**config.mk**
```make
export PLATFORM = asap7
export DESIGN_NAME = alu_pipe_hs
export DESIGN_NICKNAME = d
export VERILOG_FILES = /design/src/rtl/alu_pipe_hs.sv
export SDC_FILE = /design/constraint.sdc
export NUM_CORES = 1
export LEC_CHECK = 0
export BUFFER_PORTS_ARGS = -buffer_cell BUFx2_ASAP7_75t_R
export CAP_MARGIN = 20
export CELL_PAD_IN_SITES_DETAIL_PLACEMENT = 1
export CELL_PAD_IN_SITES_GLOBAL_PLACEMENT = 2
export CORE_MARGIN = 1
export CORE_UTILIZATION = 33
export CORNER = TC
export CTS_CLUSTER_DIAMETER = 25
export DETAILED_ROUTE_END_ITERATION = 8
export GPL_TIMING_DRIVEN = 0
export PLACE_DENSITY = 0.77
export SYNTH_ARGS = -nofsm -noshare
export SYNTH_HDL_FRONTEND = slang
export SYNTH_SLANG_ARGS = --single-unit
```
**constraint.sdc**
```tcl
# times in ps, capacitances in fF
create_clock -name clk -period 340 [get_ports clk]
set_input_delay 34 -clock clk [delete_from_list [all_inputs] [get_ports clk]]
set_output_delay 34 -clock clk [all_outputs]
set_load 2 [all_outputs]
```
**src/rtl/alu_pipe_hs.sv**
```systemverilog
// W-bit ALU with one registered result stage and valid/ready handshakes.
// Opcodes follow MIPS funct encoding; unsupported opcodes give Z=0, err=1.
module alu_pipe_hs #(
    parameter int W   = 8,
    parameter int OPW = 6
) (
    input  logic           clk,
    input  logic           reset,
    input  logic           in_valid,
    output logic           in_ready,
    input  logic [W-1:0]   A,
    input  logic [W-1:0]   B,
    input  logic [OPW-1:0] op,
    output logic           out_valid,
    input  logic           out_ready,
    output logic [W-1:0]   Z,
    output logic           zero,
    output logic           carry,
    output logic           ovf,
    output logic           err
);
    localparam int SHW = $clog2(W);

    localparam logic [OPW-1:0] OP_ADD = OPW'(6'b100000);
    localparam logic [OPW-1:0] OP_SUB = OPW'(6'b100010);
    localparam logic [OPW-1:0] OP_AND = OPW'(6'b100100);
    localparam logic [OPW-1:0] OP_OR  = OPW'(6'b100101);
    localparam logic [OPW-1:0] OP_XOR = OPW'(6'b100110);
    localparam logic [OPW-1:0] OP_NOR = OPW'(6'b100111);
    localparam logic [OPW-1:0] OP_SRL = OPW'(6'b000010);
    localparam logic [OPW-1:0] OP_SRA = OPW'(6'b000011);

    logic [W:0]     sum;
    logic [W:0]     dif;
    logic [SHW-1:0] s;
    logic [W-1:0]   n_z;
    logic           n_carry;
    logic           n_ovf;
    logic           n_err;
    logic           accept;

    assign in_ready = !out_valid || out_ready;
    assign accept   = in_valid && in_ready;

    // Shift operators already yield 0 / sign fill when s >= W.
    always_comb begin
        sum     = {1'b0, A} + {1'b0, B};
        dif     = {1'b0, A} - {1'b0, B};
        s       = B[SHW-1:0];
        n_z     = '0;
        n_carry = 1'b0;
        n_ovf   = 1'b0;
        n_err   = 1'b0;
        unique case (op)
            OP_ADD: begin
                n_z     = sum[W-1:0];
                n_carry = sum[W];
                n_ovf   = (A[W-1] == B[W-1]) && (sum[W-1] != A[W-1]);
            end
            OP_SUB: begin
                n_z     = dif[W-1:0];
                n_carry = dif[W];
                n_ovf   = (A[W-1] != B[W-1]) && (dif[W-1] != A[W-1]);
            end
            OP_AND:  n_z = A & B;
            OP_OR:   n_z = A | B;
            OP_XOR:  n_z = A ^ B;
            OP_NOR:  n_z = ~(A | B);
            OP_SRL:  n_z = A >> s;
            OP_SRA:  n_z = W'($signed(A) >>> s);
            default: n_err = 1'b1;
        endcase
    end

    always_ff @(posedge clk or posedge reset) begin
        if (reset) begin
            out_valid <= 1'b0;
            Z         <= '0;
            zero      <= 1'b0;
            carry     <= 1'b0;
            ovf       <= 1'b0;
            err       <= 1'b0;
        end else if (accept) begin
            out_valid <= 1'b1;
            Z         <= n_z;
            zero      <= (n_z == '0);
            carry     <= n_carry;
            ovf       <= n_ovf;
            err       <= n_err;
        end else if (out_ready) begin
            out_valid <= 1'b0;
        end
    end
endmodule

```
* After elaboration in Yosys (flattened, before gate mapping) *
Cells that the tools add are included.

operators by class
  add/sub/neg operators = 2
  equality and inequality tests = 12
  shift-type cells = 2
  mux-type cells = 6
  bitwise logic cells = 4
  reduce and logical (&&, ||, !) cells = 8

operators with widths
  operator                                             number
  one-hot mux 8 bit (8 select lines)                   1
  equality test 6 bit, second input constant           6
  equality test 6 x 2 -> 1 bit, second input constant  2
  adder 8 x 8 -> 9 bit                                 1
  subtractor 8 x 8 -> 9 bit                            1
  bitwise AND 8 bit                                    1
  zero test 8 bit                                      1
  NOT 8 bit                                            1
  bitwise OR 8 bit                                     1
  OR reduction 8 bit                                   1
  >> shifter 8 x 3 -> 8 bit                            1
  >>> shifter 8 x 3 -> 8 bit                           1
  bitwise XOR 8 bit                                    1
  one-hot mux 1 bit (2 select lines)                   2
  logical AND 1 bit                                    3
  2-to-1 mux 1 bit                                     3
  inequality test 1 bit                                3
  nonzero test 2 bit                                   1
  equality test 1 bit                                  1
  zero test 1 bit                                      1
  logical OR 1 bit                                     1

storage, ports and cells
  register bits = 13

* Depth between registers and ports, before layout *
Gate-level depths: netlist of the first run.

  depth in word-level cells = 4
  mapped depth = 12
  depth with buffers taken out = 11

* Worst setup path before layout of the first run *
OpenSTA, ideal clock, no wires.

  path kind = input port to flip-flop
  start point = input port B[0]
  end point = register zero
  arrival = 339.2 ps
  required time = 318.1 ps
  path slack = -21.1 ps
  stages = 12
  path buffers = 2
  cells stage by stage = BUFx6f BUFx2 AND2x2 FAx1 INVx1 MAJx2 MAJx2 MAJx2 MAJx2 XNOR2x2 AOI221x1 AO32x2

on the way
  cells in the longest elaborated chain, start to end = 4

RTL lines
  element                                                            line  source
  start: declaration                                                 12    input logic [W-1:0] B,
  branches (longest 2 deep; another with subtractor 8 x 8 -> 9 bit)  -
  one-hot mux 8 bit (8 select lines) *                               54    unique case (op)
  zero test 8 bit *                                                  86    zero <= (n_z == '0);
  end signal: assignment                                             86
  end: declaration                                                   17    output logic zero,

Mark *: on every way between the ends.
A chain may end at the register's enable or synchronous reset.

* Worst setup path after layout of the first run *
  start point = input port A[0]
  end point = register zero

on the way
  cells in the longest elaborated chain, start to end = 4

RTL lines
  element                                                            line  source
  start: declaration                                                 11    input logic [W-1:0] A,
  branches (longest 2 deep; another with subtractor 8 x 8 -> 9 bit)  -
  one-hot mux 8 bit (8 select lines) *                               54
  zero test 8 bit *                                                  86

Marks and branches as above.

==> results of run 1 <==
-- power groups by stage --
| stage | logic (mW) | registers (mW) | clock network [mW] |
|---|---|---|---|
| after global placement | 0.113 | 0.0473 | 0 |
| after CTS | 0.114 | 0.0463 | 0.0259 |
| after global routing | 0.119 | 0.0465 | 0.0270 |
| after floorplan | 0.0926 | 0.0471 | 0 |
| final | 0.113 | 0.0463 | 0.0255 |
| after detailed placement | 0.113 | 0.0474 | 0 |
-- stage by stage --
stage          cell area, um^2  power, mW  setup TNS (ps)   util
6_report                  39.5      0.184               0  0.391
5_1_grt                   39.5      0.192               0  0.391
4_1_cts                   39.5      0.186               0  0.391
3_5_place_dp              39.2      0.161           -57.4  0.388
3_3_place_gp              39.2      0.160           -56.5  0.388
2_1_floorplan             35.1      0.140          -0.151      -
-- worst max-delay path, cell delays in order --
cell      delay (ps)
BUFx2             22
INVx1             20
AND2x4            25
FAx1              22
INVx1             21
MAJx2             35
MAJx2             32
MAJx2             27
MAJx2             27
XNOR2x2           26
AOI221x1          22
AO32x2            35
-- sequential cells by signal, indices dropped and copies added, names as in the netlist --
register and count:
carry 1, zero 1, err 1, Z 8
out_valid 1, ovf 1
-- final timing paths --
check | to | slack, ps | cells past startpoint
worst max-delay path | zero | 13 | 12
worst min-delay path | Z[5] | 14 | 2
worst max register to register | zero | 67 | 7
worst min register to register | Z[0] | 57 | 1
max in group asynchronous | Z[4] | 303 | 2
min in group clk | out_valid | 14 | 3
-- layer usage --
metal  vias up  share of wire
M5           0          0.018
M7           -              0
M6           0              0
M1        1101              -
M3         110           0.50
M4          17          0.066
M2        1549           0.41
-- cell families after synthesis --
logic type,count (synthesis)
buffers and inverters,59
XOR/XNOR,16
flip-flops,13
AND/OR/NAND/NOR,95
AO/OA/AOI/OAI,91
other,1
adder cells (fa/ha/maj),15
-- synthesized netlist by cell type, types with 8 or more instances --
cell type and instances:
AND2x2 11, NAND2x1 33, NOR2x1 8, MAJx2 14, AO21x1 22, DFFASRHQNx1 13, INVx1 37, OR2x2 9
OA211x2 15, OA21x2 12, XNOR2x2 9
-- final cells by class --
class	instances	area share
plain buffers	21	0.0672
clock buffers	4	0.00739
inverters	38	0.0425
multi-input cells	217	0.639
tie cells	13	0.0144
flip-flops and latches	13	0.125
well taps	74	0.0547
repair buffers	27	0.0499
==> metrics.md, run 1 <==
| Metric | Value |
|---|---|
| Worst setup EP type | `register` |
| FP Rows | `37` |
| Switching share of power | `0.399` |
| Slew headroom | `0.673` |
| CTS buffer count | `3` |
| Crit path DAT | `350 ps` |
| Static Leak | `29.8 nW` |
| Hold Worst Slack | `13.9 ps` |
| Top-area cell type share of the netlist area | `0.144` |
| Storage cell area | `4.93 um^2` |
| Measured slew at the worst slew-check pin | `105 ps` |
| Register area share after synthesis | `0.144` |
| Setup CP Type | `in2reg` |
| Overall Global Routing Usage | `0.0676` |
| Commonest non-fill, non-tap cell in the layout | `INVx1` |
| Flop pwr share | `0.251` |
| Vias | `2,777` |
| Resized Gates After CTS | `0` |
| M3 WL | `410 um` |
| Final Wtd Congestion | `0.556` |
| CP max FO | `5` |
| Post-Layout Cell Count | `407` |
| First-iteration detailed-routing DRC count | `57` |
| Clk root buf | `BUFx2` |
| Pre-CTS setup slack | `-32.5 ps` |
| Syn Std Cell Area | `34.2 um^2` |
| Cts hold-fix bufs | `0` |
| Area of the multi-input gates | `25.2 um^2` |
| Hold Vio Cnt, Final | `0` |
| RSZ-0062 raised after global routing | `false` |
| DRT antenna net count | `0` |
| Max-cap viol count | `0` |
| Xor/xnor cell area share of the yosys netlist | `0.0768` |
| Mean area per synthesized cell | `0.118 um^2` |
| Clock Skew | `2.19 ps` |
| Number of global-route vias before repair | `2,686` |
| Global-route M2 utilization | `0.154` |
| Top post-synthesis cells by area | `DFFASRHQNx1 (14%), NAND2x1 (8.5%), AO21x1 (5.6%), MAJx2 (5.4%), OA211x2 (5.1%)` |
| PortBufs | `27` |
| Fin. max-slew vios | `0` |
| Most frequent cells in the layout | `INVx1 (37), BUFx2 (35), NAND2x1 (33)` |
| Required time of the critical path | `362 ps` |
| Mapped Cells | `290` |
| Worst Setup Slack, final | `12.6 ps` |
| M2 WL | `338 um` |
| DRC | `0` |
| Worst r2r src | `out_valid` |
| Most common flop cell mapped by yosys | `DFFASRHQNx1` |
| Antenna cells | `0` |
| IO Pins | `40` |
| Leading area contributor after synthesis | `DFFASRHQNx1` |
| Starting Density | `0.339` |
| Fillcell total | `651` |
| Core Region | `101 um^2` |
| Simple-gate share of the synthesized area | `0.272` |
| Final setup fails | `0` |
| Fraction of the mapped netlist area in compound gates | `0.328` |
| Die width | `12.2 um` |
| Worst setup SP type | `input pin` |
| Clock Tree Buf Depth | `2` |
| Fin crit share | `0.963` |
| Worst hold-check path type | `in2async` |
| Post-CTS Repair Setup Buffers | `0` |
| GRT M3 Usage | `0.145` |
| CTS clk-pin slew, worst paths | `22 ps` |
| Layout cell share with drive strength beyond 1 | `0.432` |
| Crit path from | `A[0]` |
| Peak VDD IR | `0.00159 V` |
| Yosys cell types | `51` |
| Logic pwr share | `0.611` |
| GRT Residual Overflow | `0` |
| 1st-pass router iterations | `3` |
| Dpl cells | `403` |
| Internal Power | `111 uW` |
| Clk network pwr share | `0.138` |
| Largest family of logic cells by synthesized area | `compound AO/OA/AOI/OAI gates` |
| First-pass GRT wire length | `1330 um` |
| Final net count | `361` |
| Wire length per cell | `2.01 um` |
| Worst-Skew Late Latency | `40 ps` |
| Minimum clock period | `327 ps` |
| M4 Use GR | `0.0160` |
| Post-synth ARST share | `1.00` |
| Status | `completed` |
| Synth Warn # | `1` |
| P_sw | `73.6 uW` |
| CTS sink count | `13` |
| Synth Register Bits | `13` |
| DPL Wire Length | `679 um` |
| Grt peak-use layer | `M2` |
| PD cells | `4670 nW/um^2` |
| WL M4 | `54 um` |
| CTS tree | `built` |
| Total Routed Length | `819 um` |
| Adder-cell share of the synthesized area | `0.0598` |
| Die Y | `12.2 um` |
| Pin count of the biggest net entering global routing | `14` |
| Via/cell ratio | `6.82` |
| Die ar. | `148 um^2` |
| H-Tree Level Count | `1` |
| Fmax achieved | `3050 MHz` |
| Synth-to-Final Area Change | `15.5%` |
(Power assumes the default switching activity.)
==> run 2: changes to the inputs <==
- CORE_UTILIZATION: 33 -> 34
- CTS_BUF_LIST: default -> BUFx8_ASAP7_75t_R
- PLACE_DENSITY: 0.77 -> 0.79
- SETUP_SLACK_MARGIN: default -> 50.0
==> run 2 against run 1 <==
Effect of this change: setup slack better by 31 ps; combinational power about the same; via count up 3.2%; sequential share of layout area down 0.28 points; highest routed layer unchanged; die area down 2.5%; critical path depth down 2; clock skew down 1.2 ps; core utilization up 2.5 points; largest power group unchanged; non-clock buffer count up 6; clock-buffer cell count down 1.
==> metrics.md, run 2 (same netlist as run 1, synthesis figures left out) <==
| Metric | Value |
|---|---|
| Setup CP Type | `in2reg` |
| Worst r2r path cells | `7 (unchanged)` |
| Cts hold-fix bufs | `0 (unchanged)` |
| Final instance area | `40.4 um^2 (+2.3%)` |
| DRT antenna net count | `0 (unchanged)` |
| Clock Tree Buf Depth | `2 (unchanged)` |
| Fmax achieved | `3370 MHz (+10%)` |
| Pre-CTS setup slack | `-32.6 ps (-0.0465 ps)` |
| Antenna cells | `0 (unchanged)` |
| CP endpoint | `zero` |
| Worst hold-check path type | `in2async` |
| Measured slew at the worst slew-check pin | `102 ps (-2.85 ps)` |
| Final setup fails | `0 (unchanged)` |
| R2R setup slack | `67 ps (about the same)` |
| Worst Setup Slack, final | `43.7 ps (+31.0 ps)` |
| Minimum clock period | `296 ps (-31.0 ps)` |
| Die Y | `12.0 um (-1.2%)` |
| First-pass GRT wire length | `1340 um (+0.75%)` |
| Via/cell ratio | `6.97 (+2.2%)` |
| CTS tree | `built` |
| Crit path from | `B[1]` |
| H-Tree Level Count | `1 (unchanged)` |
| Fillcell total | `647 (-0.61%)` |
| Final net count | `367 (+1.7%)` |
| CP peak stage delay | `43 ps (+8 ps)` |
| Static Leak | `31.2 nW (+4.8%)` |
| Fin. max-slew vios | `0 (unchanged)` |
| Crit. path cell count | `10 (-2)` |
| CP max stage cell | `AO222x2` |
| Slew headroom | `0.681 (+0.00892)` |
| Worst setup SP type | `input pin` |
| Vias | `2,866 (+3.2%)` |
| First-iteration detailed-routing DRC count | `57 (unchanged)` |
| Die width | `12.0 um (-1.2%)` |
| Worst r2r src | `out_valid` |
| 1st-pass router iterations | `2 (-1)` |
| Max-cap viol count | `0 (unchanged)` |
| Peak VDD IR | `0.00268 V (+68%)` |
| RSZ-0062 raised after global routing | `true` |
| Largest register FFs | `8 (unchanged)` |
| Hold Vio Cnt, Final | `0 (unchanged)` |
| Starting Density | `0.352 (+0.0132)` |
| Fin crit share | `0.872 (-0.0913)` |
| Synth-to-Final Area Change | `18.2%` |
| Core Region | `97.1 um^2 (-3.7%)` |
| Overall Global Routing Usage | `0.0697 (+0.00209)` |
| Bufs and invs on worst path | `2 (-1)` |
| Final Power | `207 uW (+12%)` |
| Clk root buf | `BUFx8` |
| Fin util | `0.416 (+0.0247)` |
| CTS sink count | `13 (unchanged)` |
| CTS clk-pin slew, worst paths | `12 ps (-10 ps)` |
| Worst-Skew Late Latency | `43 ps (+3 ps)` |
| Dpl cell area | `39.1 um^2 (-0.15%)` |
| Dpl cells | `401 (-0.50%)` |
| PD cells | `5140 nW/um^2 (+9.9%)` |
| DPL Wire Length | `679 um (about the same)` |
| Largest delay share family, worst path | `compound AO/OA/AOI/OAI gates` |
| Most flop-heavy register | `Z` |
| IO Pins | `40 (unchanged)` |
| Pin count of the biggest net entering global routing | `14 (unchanged)` |
| CTS buffer count | `3 (unchanged)` |
| Total Routed Length | `833 um (+1.7%)` |
| Wire length per cell | `2.03 um (+0.72%)` |
| R2R Path End | `zero` |
| Commonest non-fill, non-tap cell in the layout | `INVx1` |
| GRT Residual Overflow | `0 (unchanged)` |
| Worst path most repeated cell | `MAJx2` |
| Worst setup EP type | `register` |
| Number of global-route vias before repair | `2,741 (+2.0%)` |
| Die ar. | `145 um^2 (-2.5%)` |
| FP Rows | `36 (-2.7%)` |
| Critical Path, Cell by Cell | `BUFx2 > BUFx6f > AO21x2 > AO222x2 > AND2x4 > MAJx2 > MAJx2 > XNOR2x1 > AOI221x1 > AO32x2` |
| Clock Skew | `0.960 ps (-1.23 ps)` |
| DRC | `0 (unchanged)` |
| CP max FO | `8 (+3)` |
| Most frequent cells in the layout | `INVx1 (37), NAND2x1 (33), BUFx2 (30)` |
| Layout cell share with drive strength beyond 1 | `0.448 (+0.0159)` |
| Final Wtd Congestion | `0.547 (-1.7%)` |
| Post-Layout Cell Count | `411 (+0.98%)` |
| Status | `completed` |
| Crit path DAT | `321 ps (-29 ps)` |
| Required time of the critical path | `365 ps (+3 ps)` |
| PortBufs | `27 (unchanged)` |
-- run 2: cell types whose count changed in the layout (fill, tap and decap cells not counted), sizes merged --
cell  delta
BUF      +5
INV      +1
-- run 2: timing repair --
item / 4_1_cts / 5_1_grt
resized for setup: 4 / 3
pin swaps: 6 / 5
endpoints found under the setup margin: 2 / 3
setup buffers: 4 / 2
-- run 2: where the power goes --
part | switching (mW) | leakage (nW) | internal [mW]
clock network | 0.0150 | 0.742 | 0.0304
logic | 0.0587 | 28.2 | 0.0567
registers | 0.00222 | 2.27 | 0.0444
total | 0.0759 | 31.2 | 0.132
-- run 2: worst min path at each step --
| stage | from | end | depth (start not counted) |
|---|---|---|---|
| after global placement | Z[0] | Z[0] | 1 |
| after global routing | in_valid | out_valid | 3 |
| after floorplan | in_valid | out_valid | 2 |
| final | reset | Z[1] | 2 |
| after CTS | in_valid | out_valid | 3 |
| after detailed placement | Z[0] | Z[0] | 1 |
-- run 2: layer usage --
metal  GRT usage  vias up  wire [um]
M4        0.0144       20         55
M5        0.0146        0         19
M2         0.163     1609        346
M3         0.144      124        411
M7             0        -          0
M6             0        0          0
M1             -     1113          -
-- run 2: layout make-up --
| type | count | area [um^2] | area share |
|---|---|---|---|
| buffer | 21 | 2.65 | 0.0657 |
| clock buffer | 3 | 0.525 | 0.0130 |
| clock inverter | 1 | 0.0437 | 0.00108 |
| inverter | 38 | 1.71 | 0.0422 |
| multi-input combinational | 217 | 25.3 | 0.626 |
| sequential | 13 | 4.93 | 0.122 |
| tap | 72 | 2.10 | 0.0520 |
| tie | 13 | 0.569 | 0.0141 |
| timing repair buffer | 33 | 2.57 | 0.0635 |
-- run 2: through the flow --
step,hold WS (ps),TNS [ps]
floorplan,37.2,-0.151
global placement,57.5,-54.6
detailed placement,58.2,-55.4
CTS,14.7,0
global route,15.1,0
finish,13.5,0
==> run 3: changes to the inputs <==
- CORE_UTILIZATION: 34 -> 38
- PLACE_DENSITY: 0.79 -> 0.84
- RECOVER_POWER: default -> 50
- clock period: 340 -> 315 ps (I/O delays scaled with it)
==> run 3 against run 2 <==
Effect of this change: sequential share of layout area fell by 0.33 points; clock-buffer cell count did not move; total power rose by 9.7%; critical path depth did not move; sequential power rose by 8.2%; core utilization rose by 6.2 points; die area fell by 8.8%; first-iteration DRC count fell by 1.8%; hold slack got worse by 0.91 ps; largest power group unchanged.
==> metrics.md, run 3 (same netlist as run 1, synthesis figures left out) <==
| Metric | Value |
|---|---|
| Status | `completed` |
| Fin util | `0.478 (+0.0624)` |
| Fillcell total | `650 (+0.46%)` |
| Measured slew at the worst slew-check pin | `114 ps (+11.6 ps)` |
| Core Region | `86.8 um^2 (-11%)` |
| DPL Wire Length | `687 um (+1.1%)` |
| P_sw | `83.1 uW (+9.5%)` |
| Slew headroom | `0.645 (-0.0364)` |
| Final Wtd Congestion | `0.556 (+1.7%)` |
| Antenna cells | `0 (unchanged)` |
| CTS sink count | `13 (unchanged)` |
| CP max stage cell | `AO222x2` |
| Max layer used | `M5` |
| M3 WL | `452 um (+10%)` |
| Die ar. | `132 um^2 (-8.8%)` |
| Critical Path, Cell by Cell | `BUFx2 > BUFx12f > AO21x1 > AO222x2 > AND2x4 > MAJx2 > MAJx2 > XNOR2x1 > AOI221x1 > AO32x2` |
| Hold Vio Cnt, Final | `0 (unchanged)` |
| CTS clk-pin slew, worst paths | `12 ps (about the same)` |
| Required time of the critical path | `340 ps (-25 ps)` |
| Storage cell area | `4.93 um^2 (unchanged)` |
| Clk network pwr share | `0.217 (-0.002)` |
| CP peak stage delay | `45 ps (+2 ps)` |
| CP max FO | `8 (unchanged)` |
| CTS tree | `built` |
| Worst r2r src | `out_valid` |
| Vias | `2,935 (+2.4%)` |
| Fmax achieved | `3420 MHz` |
| First-pass GRT wire length | `1360 um (+1.5%)` |
| IO Pins | `40 (unchanged)` |
| Die Y | `11.5 um (-4.5%)` |
| Flop pwr share | `0.221 (-0.004)` |
| Worst r2r path cells | `7 (unchanged)` |
| FP Rows | `34 (-5.6%)` |
| Clk root buf | `BUFx8` |
| Overall Global Routing Usage | `0.0785 (+0.00880)` |
| Hold Worst Slack | `12.5 ps (-0.907 ps)` |
| Static Leak | `33.6 nW (+7.7%)` |
| Crit path DAT | `317 ps (-4 ps)` |
| Final Power | `228 uW (+9.7%)` |
| Internal Power | `144 uW (+9.8%)` |
| Bufs and invs on worst path | `2 (unchanged)` |
| Largest delay share family, worst path | `compound AO/OA/AOI/OAI gates` |
| Die width | `11.5 um (-4.5%)` |
| Commonest non-fill, non-tap cell in the layout | `INVx1` |
| Area of the multi-input gates | `25.3 um^2 (unchanged)` |
| Minimum clock period | `293 ps` |
| Pin count of the biggest net entering global routing | `14 (unchanged)` |
| Most flop-heavy register | `Z` |
| R2R setup slack | `35 ps (-32 ps)` |
| Hold worst-path end | `out_valid` |
| Worst setup SP type | `input pin` |
| GRT Residual Overflow | `0 (unchanged)` |
| Worst hold start | `in_valid` |
| Setup CP Type | `in2reg` |
| Worst hold-check path type | `in2reg` |
| DRT antenna net count | `0 (unchanged)` |
| Via/cell ratio | `7.11 (+1.9%)` |
| CTS buffer count | `3 (unchanged)` |
| First-iteration detailed-routing DRC count | `56 (-1.8%)` |
| Final setup fails | `0 (unchanged)` |
| Peak VDD IR | `0.00231 V (-14%)` |
| Worst-Skew Late Latency | `43 ps (about the same)` |
| Fin. max-slew vios | `0 (unchanged)` |
| 1st-pass router iterations | `4 (+2)` |
| H-Tree Level Count | `1 (unchanged)` |
| R2R Path End | `zero` |
| Starting Density | `0.394 (+0.0420)` |
| Switching share of power | `0.365 (-0.000602)` |
| Number of global-route vias before repair | `2,753 (+0.44%)` |
| Most frequent cells in the layout | `INVx1 (34), NAND2x1 (33), BUFx2 (32)` |
| Synth-to-Final Area Change | `21.5%` |
| Logic pwr share | `0.562 (+0.006)` |
| Final TNS setup | `0 ps (unchanged)` |
| M2 WL | `325 um (-6.1%)` |
| Total Routed Length | `859 um (+3.1%)` |
| PD cells | `5490 nW/um^2 (+6.8%)` |
| Fin crit share | `0.929` |
| Worst setup EP type | `register` |
| Worst path most repeated cell | `MAJx2` |
| Hold path cells | `3` |
| DRC | `0 (unchanged)` |
| PortBufs | `27 (unchanged)` |
| Max-cap viol count | `0 (unchanged)` |
| RSZ-0062 raised after global routing | `true` |
| Final net count | `373 (+1.6%)` |
| Clock Skew | `1.13 ps (+0.168 ps)` |
| Largest register FFs | `8 (unchanged)` |
| WL M4 | `60 um (+9.1%)` |
| Wire length per cell | `2.08 um (+2.6%)` |
| Clock Tree Buf Depth | `2 (unchanged)` |
| Layout cell share with drive strength beyond 1 | `0.467 (+0.0183)` |
run 3: cell count changes in the layout (fill, tap and decap cells not counted):
cell     delta
AO21x1      +1
AO21x2      -1
BUFx12f     +5
BUFx2       +2
BUFx3       +2
BUFx6f      -3
INVx1       -3
INVx2       +4
INVx3       -1
OR5x1       -1
OR5x2       +1
run 3: worst max path at each step:
stage	start	endpoint	slack, ps	depth (start not counted)
floorplan	B[0]	zero	-21	12
global placement	A[0]	zero	-53	12
detailed placement	A[0]	zero	-54	12
CTS	B[0]	zero	20	12
global route	B[0]	zero	16	12
finish	B[1]	zero	22	10
run 3: through the flow:
step | cell area (um^2) | worst slack, ps | instances
final | 41.5 | 22.5 | 413
after global routing | 41.5 | 15.8 | 413
after CTS | 41.0 | 19.8 | 408
after detailed placement | 39.7 | -53.6 | 397
after global placement | 39.7 | -53.0 | 397
after floorplan | 35.7 | -21.1 | 302
run 3: power by group through the flow:
stage / combinational, mW / clock, mW / sequential (mW)
after floorplan: 0.102 / 0 / 0.0508
after global placement: 0.124 / 0 / 0.0511
after detailed placement: 0.125 / 0 / 0.0512
after CTS: 0.127 / 0.0507 / 0.0505
after global routing: 0.134 / 0.0527 / 0.0508
final: 0.128 / 0.0493 / 0.0504
run 3: metal layers:
layer  GRT usage  vias to the layer above
M3         0.171                      144
M4        0.0144                       20
M7             0                        -
M6             0                        0
M1             -                     1125
M5        0.0171                        0
M2         0.174                     1646
run 3: worst min-delay path, delay by kind of cell:
family	cells	cell delay (ps)
simple gates	1	9
buf+inv	2	28
run 3: cell type report:
| cell class | instances | area share |
|---|---|---|
| multi-input combinational | 217 | 0.610 |
| sequential | 13 | 0.119 |
| buffer | 21 | 0.0798 |
| timing repair buffer | 39 | 0.0748 |
| tap | 68 | 0.0478 |
| inverter | 38 | 0.0418 |
| tie | 13 | 0.0137 |
| clock buffer | 3 | 0.0126 |
| clock inverter | 1 | 0.00105 |
run 3: repair_timing:
item / CTS / global route
gates resized for setup: 3 / 7
pin swaps: 9 / 6
setup buffers: 7 / 4
gates cloned: 0 / 1
setup endpoints to repair: 7 / 8
hold buffers: 0 / 0
